<file path="src/rtl/score_accumulator_if.sv">
// Point-entry / score bus for one team's score_accumulator.
// master: upstream button logic + display consumers (drives add_en, points,
//         undo, clear; reads score, tens, units, hundreds, buzzer, locked)
// slave : the score_accumulator itself
interface score_accumulator_if;
    logic       add_en;
    logic [1:0] points;
    logic       undo;
    logic       clear;
    logic [6:0] score;
    logic [3:0] tens;
    logic [3:0] units;
    logic       hundreds;
    logic       buzzer;
    logic       locked;

    modport master (
        output add_en, points, undo, clear,
        input  score, tens, units, hundreds, buzzer, locked
    );

    modport slave (
        input  add_en, points, undo, clear,
        output score, tens, units, hundreds, buzzer, locked
    );
endinterface

</file>
<file path="src/rtl/score_accumulator.sv">
// Basketball score counter for one team: 1/2/3-point adds, one-level undo,
// buzzer for BUZZ_CYCLES cycles on reaching 100, then locked until clear.
// Ports:
//   clk      rising-edge clock
//   reset_n  asynchronous active-low reset
//   bus      score_accumulator_if.slave (entry pulses in, score/BCD/buzzer out)
module score_accumulator #(
    parameter int unsigned BUZZ_CYCLES = 50_000_000
) (
    input logic               clk,
    input logic               reset_n,
    score_accumulator_if.slave bus
);

    localparam int unsigned SCORE_W = 7;
    localparam int unsigned TIMER_W = $clog2(BUZZ_CYCLES) + 1;

    typedef enum logic [1:0] {
        ST_COUNT  = 2'd0,
        ST_BUZZ   = 2'd1,
        ST_LOCKED = 2'd2
    } state_t;

    state_t               state_q;
    logic [SCORE_W-1:0]   score_q;
    logic [1:0]           last_pts_q;
    logic                 hist_valid_q;
    logic [TIMER_W-1:0]   timer_q;
    logic                 buzzer_q;
    logic                 locked_q;

    // Candidate next scores for an add and for an undo.
    logic [SCORE_W-1:0]   sum_d;
    logic [SCORE_W-1:0]   diff_d;

    assign sum_d  = score_q + SCORE_W'(bus.points);
    assign diff_d = score_q - SCORE_W'(last_pts_q);

    // Scoring FSM; clear wins over everything, add wins over undo.
    always_ff @(posedge clk or negedge reset_n) begin
        if (!reset_n) begin
            state_q      <= ST_COUNT;
            score_q      <= '0;
            last_pts_q   <= '0;
            hist_valid_q <= 1'b0;
            timer_q      <= '0;
            buzzer_q     <= 1'b0;
            locked_q     <= 1'b0;
        end else if (bus.clear) begin
            state_q      <= ST_COUNT;
            score_q      <= '0;
            hist_valid_q <= 1'b0;
            timer_q      <= '0;
            buzzer_q     <= 1'b0;
            locked_q     <= 1'b0;
        end else begin
            case (state_q)
                ST_COUNT: begin
                    if (bus.add_en) begin
                        // points==0 is a no-op that still swallows a same-cycle undo
                        if (bus.points != 2'd0) begin
                            score_q      <= sum_d;
                            last_pts_q   <= bus.points;
                            hist_valid_q <= 1'b1;
                            if (sum_d >= SCORE_W'(100)) begin
                                state_q  <= ST_BUZZ;
                                buzzer_q <= 1'b1;
                                locked_q <= 1'b1;
                                timer_q  <= TIMER_W'(BUZZ_CYCLES - 1);
                            end
                        end
                    end else if (bus.undo && hist_valid_q) begin
                        score_q      <= diff_d;
                        hist_valid_q <= 1'b0;
                    end
                end
                ST_BUZZ: begin
                    if (timer_q == '0) begin
                        buzzer_q <= 1'b0;
                        state_q  <= ST_LOCKED;
                    end else begin
                        timer_q <= timer_q - TIMER_W'(1);
                    end
                end
                ST_LOCKED: begin
                    state_q <= ST_LOCKED;
                end
                default: begin
                    state_q <= ST_COUNT;
                end
            endcase
        end
    end

    // Display decode: score never exceeds 102, so one conditional subtract suffices.
    logic [SCORE_W-1:0] rem_c;
    logic               hundreds_c;

    always_comb begin
        hundreds_c = (score_q >= SCORE_W'(100));
        rem_c      = score_q;
        if (hundreds_c) begin
            rem_c = score_q - SCORE_W'(100);
        end
    end

    assign bus.score    = score_q;
    assign bus.hundreds = hundreds_c;
    assign bus.tens     = 4'(rem_c / SCORE_W'(10));
    assign bus.units    = 4'(rem_c % SCORE_W'(10));
    assign bus.buzzer   = buzzer_q;
    assign bus.locked   = locked_q;

endmodule

</file>
<file path="src/flat_wrapper.sv">
// flat-port wrapper written by rule: the top's interface ports become plain ports
module score_accumulator_flat 
#(
    parameter int unsigned BUZZ_CYCLES = 50_000_000
)
  (clk, reset_n, bus_add_en, bus_points, bus_undo, bus_clear, bus_score, bus_tens, bus_units, bus_hundreds, bus_buzzer, bus_locked);
  score_accumulator_if bus_i ();
  input logic clk;
  input logic reset_n;
  input wire logic [$bits(bus_i.add_en)-1:0] bus_add_en;
  input wire logic [$bits(bus_i.points)-1:0] bus_points;
  input wire logic [$bits(bus_i.undo)-1:0] bus_undo;
  input wire logic [$bits(bus_i.clear)-1:0] bus_clear;
  output wire logic [$bits(bus_i.score)-1:0] bus_score;
  output wire logic [$bits(bus_i.tens)-1:0] bus_tens;
  output wire logic [$bits(bus_i.units)-1:0] bus_units;
  output wire logic [$bits(bus_i.hundreds)-1:0] bus_hundreds;
  output wire logic [$bits(bus_i.buzzer)-1:0] bus_buzzer;
  output wire logic [$bits(bus_i.locked)-1:0] bus_locked;
  assign bus_i.add_en = bus_add_en;
  assign bus_i.points = bus_points;
  assign bus_i.undo = bus_undo;
  assign bus_i.clear = bus_clear;
  assign bus_score = bus_i.score;
  assign bus_tens = bus_i.tens;
  assign bus_units = bus_i.units;
  assign bus_hundreds = bus_i.hundreds;
  assign bus_buzzer = bus_i.buzzer;
  assign bus_locked = bus_i.locked;
  score_accumulator #(.BUZZ_CYCLES(BUZZ_CYCLES)) u_core (.clk(clk), .reset_n(reset_n), .bus(bus_i));
endmodule
</file>
<file path="config.mk">
export PLATFORM = asap7
export DESIGN_NAME = score_accumulator_flat
export DESIGN_NICKNAME = d
export VERILOG_FILES = /design/src/rtl/score_accumulator_if.sv /design/src/rtl/score_accumulator.sv /design/src/flat_wrapper.sv
export SDC_FILE = /design/constraint.sdc
export NUM_CORES = 1
export LEC_CHECK = 0
export BUFFER_PORTS_ARGS = -buffer_cell BUFx2_ASAP7_75t_R
export CORE_MARGIN = 2
export CORE_UTILIZATION = 62
export CORNER = BC
export DETAILED_ROUTE_END_ITERATION = 8
export GPL_TIMING_DRIVEN = 0
export PLACE_DENSITY = 0.93
export SYNTH_ARGS = -nofsm -noshare
export SYNTH_HDL_FRONTEND = slang
export SYNTH_SLANG_ARGS = --single-unit
</file>
<file path="constraint.sdc">
# times in ps, capacitances in fF
create_clock -name clk -period 726 [get_ports clk]
set_input_delay 72.6 -clock clk [delete_from_list [all_inputs] [get_ports clk]]
set_output_delay 72.6 -clock clk [all_outputs]
set_load 3 [all_outputs]
</file>
==> results of run 1 <==
worst min path at each step:
stage,start,endpoint,slack (ps),cells past startpoint
after floorplan,u_core.bus.buzzer$_DFFE_PN0P_,u_core.bus.buzzer$_DFFE_PN0P_,37,1
after global placement,u_core.hist_valid_q$_DFFE_PN0P_,u_core.hist_valid_q$_DFFE_PN0P_,38,1
after detailed placement,u_core.bus.locked$_DFFE_PN0P_,u_core.bus.locked$_DFFE_PN0P_,39,1
after CTS,u_core.hist_valid_q$_DFFE_PN0P_,u_core.hist_valid_q$_DFFE_PN0P_,39,1
after global routing,u_core.hist_valid_q$_DFFE_PN0P_,u_core.hist_valid_q$_DFFE_PN0P_,39,1
final,u_core.hist_valid_q$_DFFE_PN0P_,u_core.hist_valid_q$_DFFE_PN0P_,39,1
power breakdown:
part           switching (uW)  total [uW]  internal [uW]
Combinational            57.8         105           47.4
Sequential               10.1        79.5           69.4
Clock                    27.3        56.9           29.7
sequential cells by signal (all words and copies together) (netlist names):
signal,cells
u_core.last_pts_q,2
u_core.bus.locked,1
u_core.state_q,2
u_core.bus.buzzer,1
u_core.bus.score,7
u_core.hist_valid_q,1
u_core.timer_q,27
routing by layer:
metal  part of all wire  track usage  vias up
M7                    0            0        -
M6                    0            0        0
M5                0.023       0.0168        0
M4                 0.13       0.0157       38
M3                 0.51        0.149      303
M2                 0.33        0.159     2003
M1                    -            -     1395
synth_stat cells (2+ instances only):
cell type                number
OR4x1_ASAP7_75t_R             8
NAND2x1_ASAP7_75t_R          21
BUFx2_ASAP7_75t_R            20
BUFx6f_ASAP7_75t_R            5
AND2x2_ASAP7_75t_R           18
DFFASRHQNx1_ASAP7_75t_R      41
OAI22x1_ASAP7_75t_R           2
NOR2x1_ASAP7_75t_R           15
AOI221x1_ASAP7_75t_R          3
INVx1_ASAP7_75t_R            36
OA21x2_ASAP7_75t_R           25
OR2x2_ASAP7_75t_R             2
AO221x1_ASAP7_75t_R           3
OA211x2_ASAP7_75t_R           7
OAI21x1_ASAP7_75t_R          13
OR3x1_ASAP7_75t_R            16
AND4x1_ASAP7_75t_R           15
AND5x1_ASAP7_75t_R            4
AND3x1_ASAP7_75t_R           35
AOI211x1_ASAP7_75t_R          4
FAx1_ASAP7_75t_R              2
AO32x1_ASAP7_75t_R            2
XNOR2x2_ASAP7_75t_R           3
NAND3x1_ASAP7_75t_R           2
BUFx3_ASAP7_75t_R             2
AO21x1_ASAP7_75t_R           40
INVx2_ASAP7_75t_R             3
AOI21x1_ASAP7_75t_R          13
cell type report:
class,count,area (um2)
Tie cell,41,1.79
Sequential cell,41,15.5
Buffer,28,2.48
Tap cell,62,1.81
Fill cell,365,19.5
Multi-Input combinational cell,260,26.4
Inverter,39,1.75
Clock buffer,8,0.904
Timing Repair Buffer,23,1.68
logic make-up after synthesis:
group / Yosys count / share of synthesized area
simple gates: 139 / 0.277
compound gates: 114 / 0.269
xor+xnor: 4 / 0.0139
flops: 41 / 0.336
other cells: 1 / 0.000945
fa+ha+maj: 3 / 0.0117
buf+inv: 67 / 0.0914
per-stage QoR:
step	cell area, um2	util	hold slack (ps)	setup WS (ps)	instances
2_1_floorplan	48.0	-	37.0	443	409
3_3_place_gp	51.5	0.717	37.9	412	494
3_5_place_dp	51.5	0.717	38.6	412	494
4_1_cts	52.4	0.729	38.7	399	502
5_1_grt	52.4	0.729	39.3	389	502
6_report	52.4	0.729	38.5	398	502
worst max-delay path, cell delays in order, from the launching register on:
cell and delay (ps):
DFFASRHQNx1_ASAP7_75t_R 43, BUFx3_ASAP7_75t_R 20, INVx1_ASAP7_75t_R 26, AND2x2_ASAP7_75t_R 29, AO32x1_ASAP7_75t_R 23, AO221x1_ASAP7_75t_R 21, BUFx2_ASAP7_75t_R 15, XNOR2x2_ASAP7_75t_R 20
BUFx2_ASAP7_75t_R 16
==> reports/results.md, run 1 <==
| Quantity | This run |
|---|---|
| TritonCTS Buffers | 5 |
| Clock input transition at the sequential cells of the worst setup and hold paths | 27 ps |
| Cells after Synth | 369 |
| Setup repair bufs after CTS | 0 |
| Most common cell after layout, fill and taps aside | BUFx2_ASAP7_75t_R |
| Count of buffers from port buffering | 23 |
| Overflow after GRT | 0 |
| Bufs on Longest Clock Path | 2 |
| Die height | 12.6 um |
| GR Util All Layers | 0.0705 |
| Share of post-route cells with drive strength above 1 | 0.277 |
| Worst reg-to-reg setup slack | 410 ps |
| Top library cells by usage in the layout, fill and taps aside | 49 x BUFx2_ASAP7_75t_R, 41 x DFFASRHQNx1_ASAP7_75t_R, 41 x TIEHIx1_ASAP7_75t_R |
| Vias | 3739 |
| Top Ports | 25 |
| Via count of the first global-routing pass | 3377 |
| Slew margin rel. | 0.587 |
| Most frequently used flop master after synthesis | DFFASRHQNx1_ASAP7_75t_R |
| H-tree levels | 2 |
| Worst Max-Slew Pin Slew | 132 ps |
| PD cells | 4610 mW/mm2 |
| Detailed-router iteration count before antenna repair | 5 |
| Flops & latches, synth | 41 |
| Post-synthesis sequential area ratio | 0.336 |
| Crit path time final | 328 ps |
| Async SR Flop Fraction | 1.00 |
| Initial DRC count | 119 |
| Count of nets after finishing | 448 |
| Hold Crit Class | flip-flop to flip-flop |
| Number of setup violations in the final report | 0 |
| Die extent in x | 12.6 um |
| Remaining antenna violation count after routing | 0 |
| Initial standard-cell utilization of the core | 0.644 |
| Area growth, synth to finish | 13.3% |
| Startpoint kind of the worst setup timing path | flip-flop |
| Buffer type at the clock tree root | BUFx2_ASAP7_75t_R |
| FP Rows | 31 |
| Capture point of the worst reg-to-reg path | u_core.timer_q[15]$_DFFE_PN0P_ |
| Syn. warnings | 1 |
| Critical path endpoint | bus_units[1] |
| Worst-path fanout max | 10 |
| Syn avg cell area | 0.125 um2 |
| Setup repair after global routing missed its margin | false |
| Data arrival, critical path | 256 ps |
| Final weighted congestion in routability-driven placement | 0.591 |
| Path depth of the worst reg2reg path | 8 |
| Count of unresolved DRC violations after routing | 0 |
| DR WL M3 | 488 um |
| Worst Path Required | 653 ps |
| Period utilisation layout | 0.452 |
| CP Launch Point | u_core.bus.score[3]$_DFFE_PN0P_ |
| Floorplan die area | 160 um2 |
| Yosys top cell area share | 0.336 |
| Fmax | 3050 MHz |
| Total design power | 242 uW |
| Largest cells by area after synthesis | DFFASRHQNx1_ASAP7_75t_R 34%, AO21x1_ASAP7_75t_R 7.6%, AND3x1_ASAP7_75t_R 6.6%, OA21x2_ASAP7_75t_R 5.5%, NAND2x1_ASAP7_75t_R 4.0% |
| M4 layer wire length in the routed design | 124 um |
| Leakage power figure | 0.0276 uW |
| Post-Route Setup TNS | 0 ps |
| Routed length on M2 | 320 um |
| Max-cap check violation count | 0 |
| Pin count of the biggest net entering global routing | 42 |
| Clk sinks | 41 |
| TritonCTS clock tree | built |
| Hold Violations, Final | 0 |
| Routed wire length | 956 um |
| Maximum clock skew at final layout | 4.69 ps |
| Worst r2r src | u_core.bus.score[1]$_DFFE_PN0P_ |
| Clock network latency to the later pin of the worst-skew pair | 40 ps |
| Count of cell types in the netlist | 37 |
| CP endpoint kind | output port |
| Max IR drop VDD | 1.17 mV |
| Cell type contributing the most total cell area after synthesis | DFFASRHQNx1_ASAP7_75t_R |
| Status | finished, final reports clean |
| Wire length per cell after detailed routing | 1.90 um |
| Hold-fix buffers, CTS | 0 |
| Netlist area before placement | 46.3 um2 |
| Post-detail-place hpwl | 709 um |
| Antenna Cells | 0 |
| Final slew viol count | 0 |
| Number of cells upsized or downsized after cts | 0 |
| Area of the core | 71.9 um2 |
| Critical path class | flip-flop to output port |
| Per-cell via count in the routed design | 7.45 |
| First-pass GRT wire length | 1550 um |
(Power assumes the default switching activity.)
==> run 2, diff against run 1 <==
--- a/config.mk
+++ b/config.mk
@@ -7,11 +7,11 @@
 export LEC_CHECK = 0
 export BUFFER_PORTS_ARGS = -buffer_cell BUFx2_ASAP7_75t_R
 export CORE_MARGIN = 2
-export CORE_UTILIZATION = 62
+export CORE_UTILIZATION = 55
 export CORNER = BC
 export DETAILED_ROUTE_END_ITERATION = 8
 export GPL_TIMING_DRIVEN = 0
-export PLACE_DENSITY = 0.93
+export PLACE_DENSITY = 0.88
 export SYNTH_ARGS = -nofsm -noshare
 export SYNTH_HDL_FRONTEND = slang
 export SYNTH_SLANG_ARGS = --single-unit
==> constraint.sdc (replaced) <==
# times in ps, capacitances in fF
create_clock -name clk -period 290 [get_ports clk]
set_input_delay 29 -clock clk [delete_from_list [all_inputs] [get_ports clk]]
set_output_delay 29 -clock clk [all_outputs]
set_load 3 [all_outputs]
==> run 2 against run 1 <==
Net effect:
- non-clock buffer count rose by 3
- clock power rose by 92%
- via count rose by 0.86%
- routed wire length fell by 1.8%
- largest cell class unchanged
==> reports/results.md, run 2 (same netlist as run 1, synthesis figures left out) <==
| Quantity | This run | Change |
|---|---|---|
| Overflow after GRT | 0 | unchanged |
| Hold-fix buffers, CTS | 0 | unchanged |
| Antenna Cells | 0 | unchanged |
| Register containing the most flip-flops in the final layout | u_core.timer_q |  |
| Routed wire length | 939 um | -1.8% |
| Post-Route Setup TNS | 0 ps | unchanged |
| Data arrival, critical path | 248 ps | -7 ps |
| First-pass GRT wire length | 1600 um | +2.9% |
| TritonCTS clock tree | built |  |
| H-tree levels | 2 | unchanged |
| Post-detail-place hpwl | 695 um | -2.0% |
| PD cells | 10900 mW/mm2 | +140% |
| Worst Path Required | 261 ps | -392 ps |
| CP endpoint kind | output port |  |
| Clock input transition at the sequential cells of the worst setup and hold paths | 25 ps | about the same |
| Period utilisation layout | 0.957 |  |
| Ordered cell list for the critical path | BUFx4f, INVx2, AND2x2, OAI21x1, AO32x1, AO221x1, BUFx2, XNOR2x2, BUFx2 |  |
| Most common cell after layout, fill and taps aside | BUFx2_ASAP7_75t_R |  |
| Tightest hold margin | 5.65 ps | -32.9 ps |
| Maximum clock skew at final layout | 4.22 ps | -0.473 ps |
| Worst-path fanout max | 8 | -2 |
| Max reg flops | 27 | unchanged |
| Sw frac | 0.412 | +0.0177 |
| Hold path start | bus_points[0] |  |
| Count of buffers from port buffering | 23 | unchanged |
| Bufs on Longest Clock Path | 2 | unchanged |
| TritonCTS Buffers | 5 | unchanged |
| Buffer type at the clock tree root | BUFx2_ASAP7_75t_R |  |
| Proportion of power drawn by combinational gates | 0.463 | +0.027 |
| Final slew viol count | 0 | unchanged |
| Hold Crit Class | input pin to flip-flop |  |
| Fill cell count | 409 | +12% |
| Area occupied by multi-input gates | 26.5 um2 | +0.22% |
| Setup repair after global routing missed its margin | false |  |
| CP bufs+invs | 4 | unchanged |
| Fmax | 3600 MHz |  |
| Clock network latency to the later pin of the worst-skew pair | 39 ps | about the same |
| Post-layout worst setup margin | 12.6 ps | -385 ps |
| GR Util All Layers | 0.0660 | -0.00450 |
| Register cell area after layout | 15.5 um2 | unchanged |
| Status | finished, final reports clean |  |
| Post-placement worst setup slack | -19.0 ps | -431 ps |
| Initial DRC count | 116 | -2.5% |
| Crit path time final | 277 ps |  |
| Initial standard-cell utilization of the core | 0.572 | -0.0714 |
| Startpoint kind of the worst setup timing path | flip-flop |  |
| Count of unresolved DRC violations after routing | 0 | unchanged |
| CP max stage delay | 44 ps | about the same |
| Number of setup violations in the final report | 0 | unchanged |
| Worst r2r src | u_core.bus.score[1]$_DFFE_PN0P_ |  |
| Pin count of the biggest net entering global routing | 42 | unchanged |
| Cell internal pwr | 337 uW | +130% |
| Family of cells with the greatest summed delay on the critical path | buffers and inverters |  |
| Final weighted congestion in routability-driven placement | 0.559 | -5.4% |
| Leakage power figure | 0.0277 uW | +0.23% |
| Wire length per cell after detailed routing | 1.85 um | -2.9% |
| Critical path's most frequent cell | BUFx2_ASAP7_75t_R |  |
| Via count of the first global-routing pass | 3382 | +0.15% |
| Per-cell via count in the routed design | 7.42 | -0.34% |
| Die extent in x | 13.2 um | +4.2% |
| Max-cap check violation count | 0 | unchanged |
| Share of post-route cells with drive strength above 1 | 0.287 | +0.0101 |
| Remaining antenna violation count after routing | 0 | unchanged |
| Slew margin rel. | 0.546 | -0.0415 |
| Top Ports | 25 | unchanged |
| Floorplan die area | 173 um2 | +8.6% |
| Critical path class | flip-flop to output port |  |
| Worst Max-Slew Pin Slew | 145 ps | +13.3 ps |
| Hold Violations, Final | 0 | unchanged |
| CP Launch Point | u_core.bus.score[4]$_DFFE_PN0P_ |  |
| Detailed-router iteration count before antenna repair | 4 | -1 |
| Worst reg-to-reg setup slack | 22 ps | -388 ps |
| Fraction of power consumed by sequential logic | 0.347 | +0.018 |
| Library cell contributing the largest single delay on the critical path | DFFASRHQNx1_ASAP7_75t_R |  |
| FP Rows | 33 | +6.5% |
| Area growth, synth to finish | 13.8% |  |
| Relative contribution of the clock network to total power | 0.189 | -0.047 |
| Count of nets after finishing | 451 | +0.67% |
| Switching power summed over all nets | 236 uW | +150% |
| Max IR drop VDD | 2.69 mV | +130% |
| Vias | 3771 | +0.86% |
| Area of the core | 80.8 um2 | +12% |
| Clk sinks | 41 | unchanged |
| Die height | 13.2 um | +4.2% |
| Top library cells by usage in the layout, fill and taps aside | 49 x BUFx2_ASAP7_75t_R, 41 x DFFASRHQNx1_ASAP7_75t_R, 41 x TIEHIx1_ASAP7_75t_R |  |
run 2: power by group through the flow:
stage,sequential [uW],combinational [uW],clock (uW)
after floorplan,200,223,0
after global placement,202,258,0
after detailed placement,204,261,0
after CTS,199,264,111
after global routing,201,277,118
final,199,266,109
run 2: metrics by stage:
stage | instance area [um2] | total power, uW | util | std cells
floorplan | 48.0 | 423 | - | 409
global placement | 51.6 | 460 | 0.639 | 498
detailed placement | 51.6 | 464 | 0.639 | 498
CTS | 52.5 | 573 | 0.650 | 508
global route | 52.6 | 596 | 0.651 | 508
finish | 52.6 | 573 | 0.651 | 508
run 2: worst paths after layout:
| check | to | depth (start not counted) |
|---|---|---|
| setup / recovery | bus_units[1] | 9 |
| hold / removal | u_core.last_pts_q[0]$_DFFE_PN0P_ | 2 |
| setup reg to reg | u_core.timer_q[0]$_DFFE_PN0P_ | 10 |
| hold reg to reg | u_core.hist_valid_q$_DFFE_PN0P_ | 1 |
| max in group asynchronous | u_core.timer_q[12]$_DFFE_PN0P_ | 1 |
| min in group asynchronous | u_core.bus.score[3]$_DFFE_PN0P_ | 1 |
run 2: area by class of cell:
cell class | count | area share
multi-input cells | 260 | 0.504
plain buffers | 28 | 0.0471
inverters | 39 | 0.0338
flip-flops and latches | 41 | 0.295
clock buffers | 7 | 0.0116
well taps | 66 | 0.0366
tie cells | 41 | 0.0341
repair buffers | 26 | 0.0380
run 2: what timing repair did:
action                                 CTS  global route
setup endpoints to repair               21             8
pin swaps                                1             0
cloned                                   0             0
gates resized for setup                  0             3
setup buffers                            3             0
endpoints found under the hold margin    0             0
run 2: routing by layer:
layer	track usage	wire (um)	vias to the layer above
M2	0.159	328	2045
M6	0	0	0
M1	-	-	1401
M4	0.00855	107	22
M7	0	0	-
M5	0.0161	20	0
M3	0.135	482	303
==> run 3, diff against run 2 <==
--- a/config.mk
+++ b/config.mk
@@ -12,6 +12,7 @@
 export DETAILED_ROUTE_END_ITERATION = 8
 export GPL_TIMING_DRIVEN = 0
 export PLACE_DENSITY = 0.88
+export SETUP_SLACK_MARGIN = 15.0
 export SYNTH_ARGS = -nofsm -noshare
 export SYNTH_HDL_FRONTEND = slang
 export SYNTH_SLANG_ARGS = --single-unit
==> run 3 against run 2 <==
Net effect:
- setup slack improved by 10 ps
- critical endpoint is now u_core.timer_q[19]$_DFFE_PN0P_
- flip-flop and latch count unchanged
- largest cell class unchanged
- combinational power increased by 2%
- highest routed layer unchanged
- register-to-register slack about the same
==> reports/results.md, run 3 (same netlist as run 1, synthesis figures left out) <==
| Quantity | This run | Change |
|---|---|---|
| Hold-fix buffers, CTS | 0 | unchanged |
| Crit path time final | 267 ps | -10.4 ps |
| Vias | 3725 | -1.2% |
| Per-cell via count in the routed design | 7.26 | -2.2% |
| Top Ports | 25 | unchanged |
| First-pass GRT wire length | 1560 um | -2.3% |
| Clock input transition at the sequential cells of the worst setup and hold paths | 28 ps | +2 ps |
| Hold Crit Class | input pin to flip-flop |  |
| Remaining antenna violation count after routing | 0 | unchanged |
| Wire length per cell after detailed routing | 1.83 um | -0.97% |
| Max reg flops | 27 | unchanged |
| Floorplan die area | 173 um2 | unchanged |
| Worst Max-Slew Pin Slew | 142 ps | -3.28 ps |
| Top library cells by usage in the layout, fill and taps aside | 47 x BUFx2_ASAP7_75t_R, 41 x DFFASRHQNx1_ASAP7_75t_R, 41 x TIEHIx1_ASAP7_75t_R |  |
| PD cells | 11000 mW/mm2 | +0.77% |
| Initial DRC count | 127 | +9.5% |
| Most common cell after layout, fill and taps aside | BUFx2_ASAP7_75t_R |  |
| Clock network latency to the later pin of the worst-skew pair | 41 ps | about the same |
| M4 layer wire length in the routed design | 92 um | -14% |
| CP Launch Point | u_core.bus.score[0]$_DFFE_PN0P_ |  |
| GR Util All Layers | 0.0653 | -0.000725 |
| Worst Path Required | 316 ps | +55 ps |
| Leakage power figure | 0.0286 uW | +3.5% |
| Number of setup violations in the final report | 0 | unchanged |
| TritonCTS Buffers | 5 | unchanged |
| CP endpoint kind | flip-flop |  |
| DR WL M3 | 476 um | -1.2% |
| Total design power | 585 uW | +2.0% |
| H-tree levels | 2 | unchanged |
| Pin count of the biggest net entering global routing | 42 | unchanged |
| Maximum clock skew at final layout | 5.13 ps | +0.912 ps |
| Period utilisation layout | 0.921 | -0.0358 |
| Detailed-router iteration count before antenna repair | 3 | -1 |
| Die height | 13.2 um | unchanged |
| Overflow after GRT | 0 | unchanged |
| Post-placement worst setup slack | -3.15 ps | +15.8 ps |
| Antenna Cells | 0 | unchanged |
| Count of nets after finishing | 455 | +0.89% |
| Final weighted congestion in routability-driven placement | 0.558 | -0.14% |
| Initial standard-cell utilization of the core | 0.572 | unchanged |
| Max-cap check violation count | 0 | unchanged |
| Cell count after placement | 498 | unchanged |
| Final slew viol count | 0 | unchanged |
| Clk sinks | 41 | unchanged |
| Slew margin rel. | 0.556 | +0.0102 |
| Critical path class | flip-flop to flip-flop |  |
| Routed length on M2 | 342 um | +4.3% |
| FP Rows | 33 | unchanged |
| Buffer type at the clock tree root | BUFx2_ASAP7_75t_R |  |
| Fmax | 3740 MHz | +3.9% |
| Startpoint kind of the worst setup timing path | flip-flop |  |
| Area growth, synth to finish | 15.2% |  |
| Hold Violations, Final | 0 | unchanged |
| Area of the core | 80.8 um2 | unchanged |
| Max IR drop VDD | 3.30 mV | +23% |
| Count of unresolved DRC violations after routing | 0 | unchanged |
| Worst r2r src | u_core.bus.score[0]$_DFFE_PN0P_ |  |
| Non-filler instance count after layout | 513 | +0.98% |
| Worst reg-to-reg setup slack | 23 ps | about the same |
| Post-detail-place hpwl | 699 um | +0.60% |
| Via count of the first global-routing pass | 3372 | -0.30% |
| Tightest hold margin | 4.44 ps | -1.21 ps |
| Routed wire length | 939 um | unchanged |
| Status | finished, final reports clean |  |
| Post-layout worst setup margin | 22.9 ps | +10.4 ps |
| Share of post-route cells with drive strength above 1 | 0.302 | +0.0147 |
| Die extent in x | 13.2 um | unchanged |
| Hold path start | bus_points[0] |  |
| Post-Route Setup TNS | 0 ps | unchanged |
| Bufs on Longest Clock Path | 2 | unchanged |
| Worst-path fanout max | 9 | +1 |
| Setup repair after global routing missed its margin | true |  |
| Register containing the most flip-flops in the final layout | u_core.timer_q |  |
| Count of buffers from port buffering | 23 | unchanged |
| TritonCTS clock tree | built |  |
| Data arrival, critical path | 293 ps | +45 ps |
run 3: layout make-up:
cell class              instances  area [um2]
inverters                      39        1.90
repair buffers                 30        2.29
flip-flops and latches         41        15.5
fillers                       433        27.5
plain buffers                  28        2.60
well taps                      66        1.92
multi-input cells             260        26.6
clock inverters                 1      0.0729
tie cells                      41        1.79
clock buffers                   7       0.612
run 3: through the flow:
step,cell area (um2),utilization
5_1_grt,53.3,0.659
3_3_place_gp,51.6,0.639
3_5_place_dp,51.6,0.639
6_report,53.3,0.659
4_1_cts,52.9,0.654
2_1_floorplan,48.0,-
run 3: power breakdown:
| group | internal [uW] | switching [uW] |
|---|---|---|
| combinational | 124 | 147 |
| sequential | 174 | 24.8 |
| clock | 45.2 | 70.0 |
run 3: critical path: stages (launching register included):
cell and delay [ps]:
DFFASRHQNx1_ASAP7_75t_R 55, INVx2_ASAP7_75t_R 11, AND2x2_ASAP7_75t_R 17, FAx1_ASAP7_75t_R 19, INVx1_ASAP7_75t_R 20, OA21x2_ASAP7_75t_R 23
AOI221x1_ASAP7_75t_R 15, BUFx3_ASAP7_75t_R 24, AO21x1_ASAP7_75t_R 19, BUFx6f_ASAP7_75t_R 16, AOI21x1_ASAP7_75t_R 10, OA211x2_ASAP7_75t_R 19
run 3: repair_timing:
item,CTS,global route
endpoints found under the hold margin,0,0
resized for setup,6,8
setup buffers,4,3
endpoints found under the setup margin,22,8
run 3: routing by layer:
metal | track usage | up-vias | part of all wire
M6 | 0 | 0 | 0
M5 | 0.0177 | 0 | 0.028
M2 | 0.151 | 2027 | 0.36
M3 | 0.137 | 265 | 0.51
M7 | 0 | - | 0
M4 | 0.00832 | 24 | 0.098
M1 | - | 1409 | -
run 3: path summary, 6_finish.rpt:
path,endpoint,cells after the start
hold / removal,u_core.last_pts_q[0]$_DFFE_PN0P_,2
min in group asynchronous,u_core.bus.score[3]$_DFFE_PN0P_,1
max in group asynchronous,u_core.timer_q[18]$_DFFE_PN0P_,1
setup / recovery,u_core.timer_q[19]$_DFFE_PN0P_,11
hold reg to reg,u_core.hist_valid_q$_DFFE_PN0P_,1
setup reg to reg,u_core.timer_q[19]$_DFFE_PN0P_,11
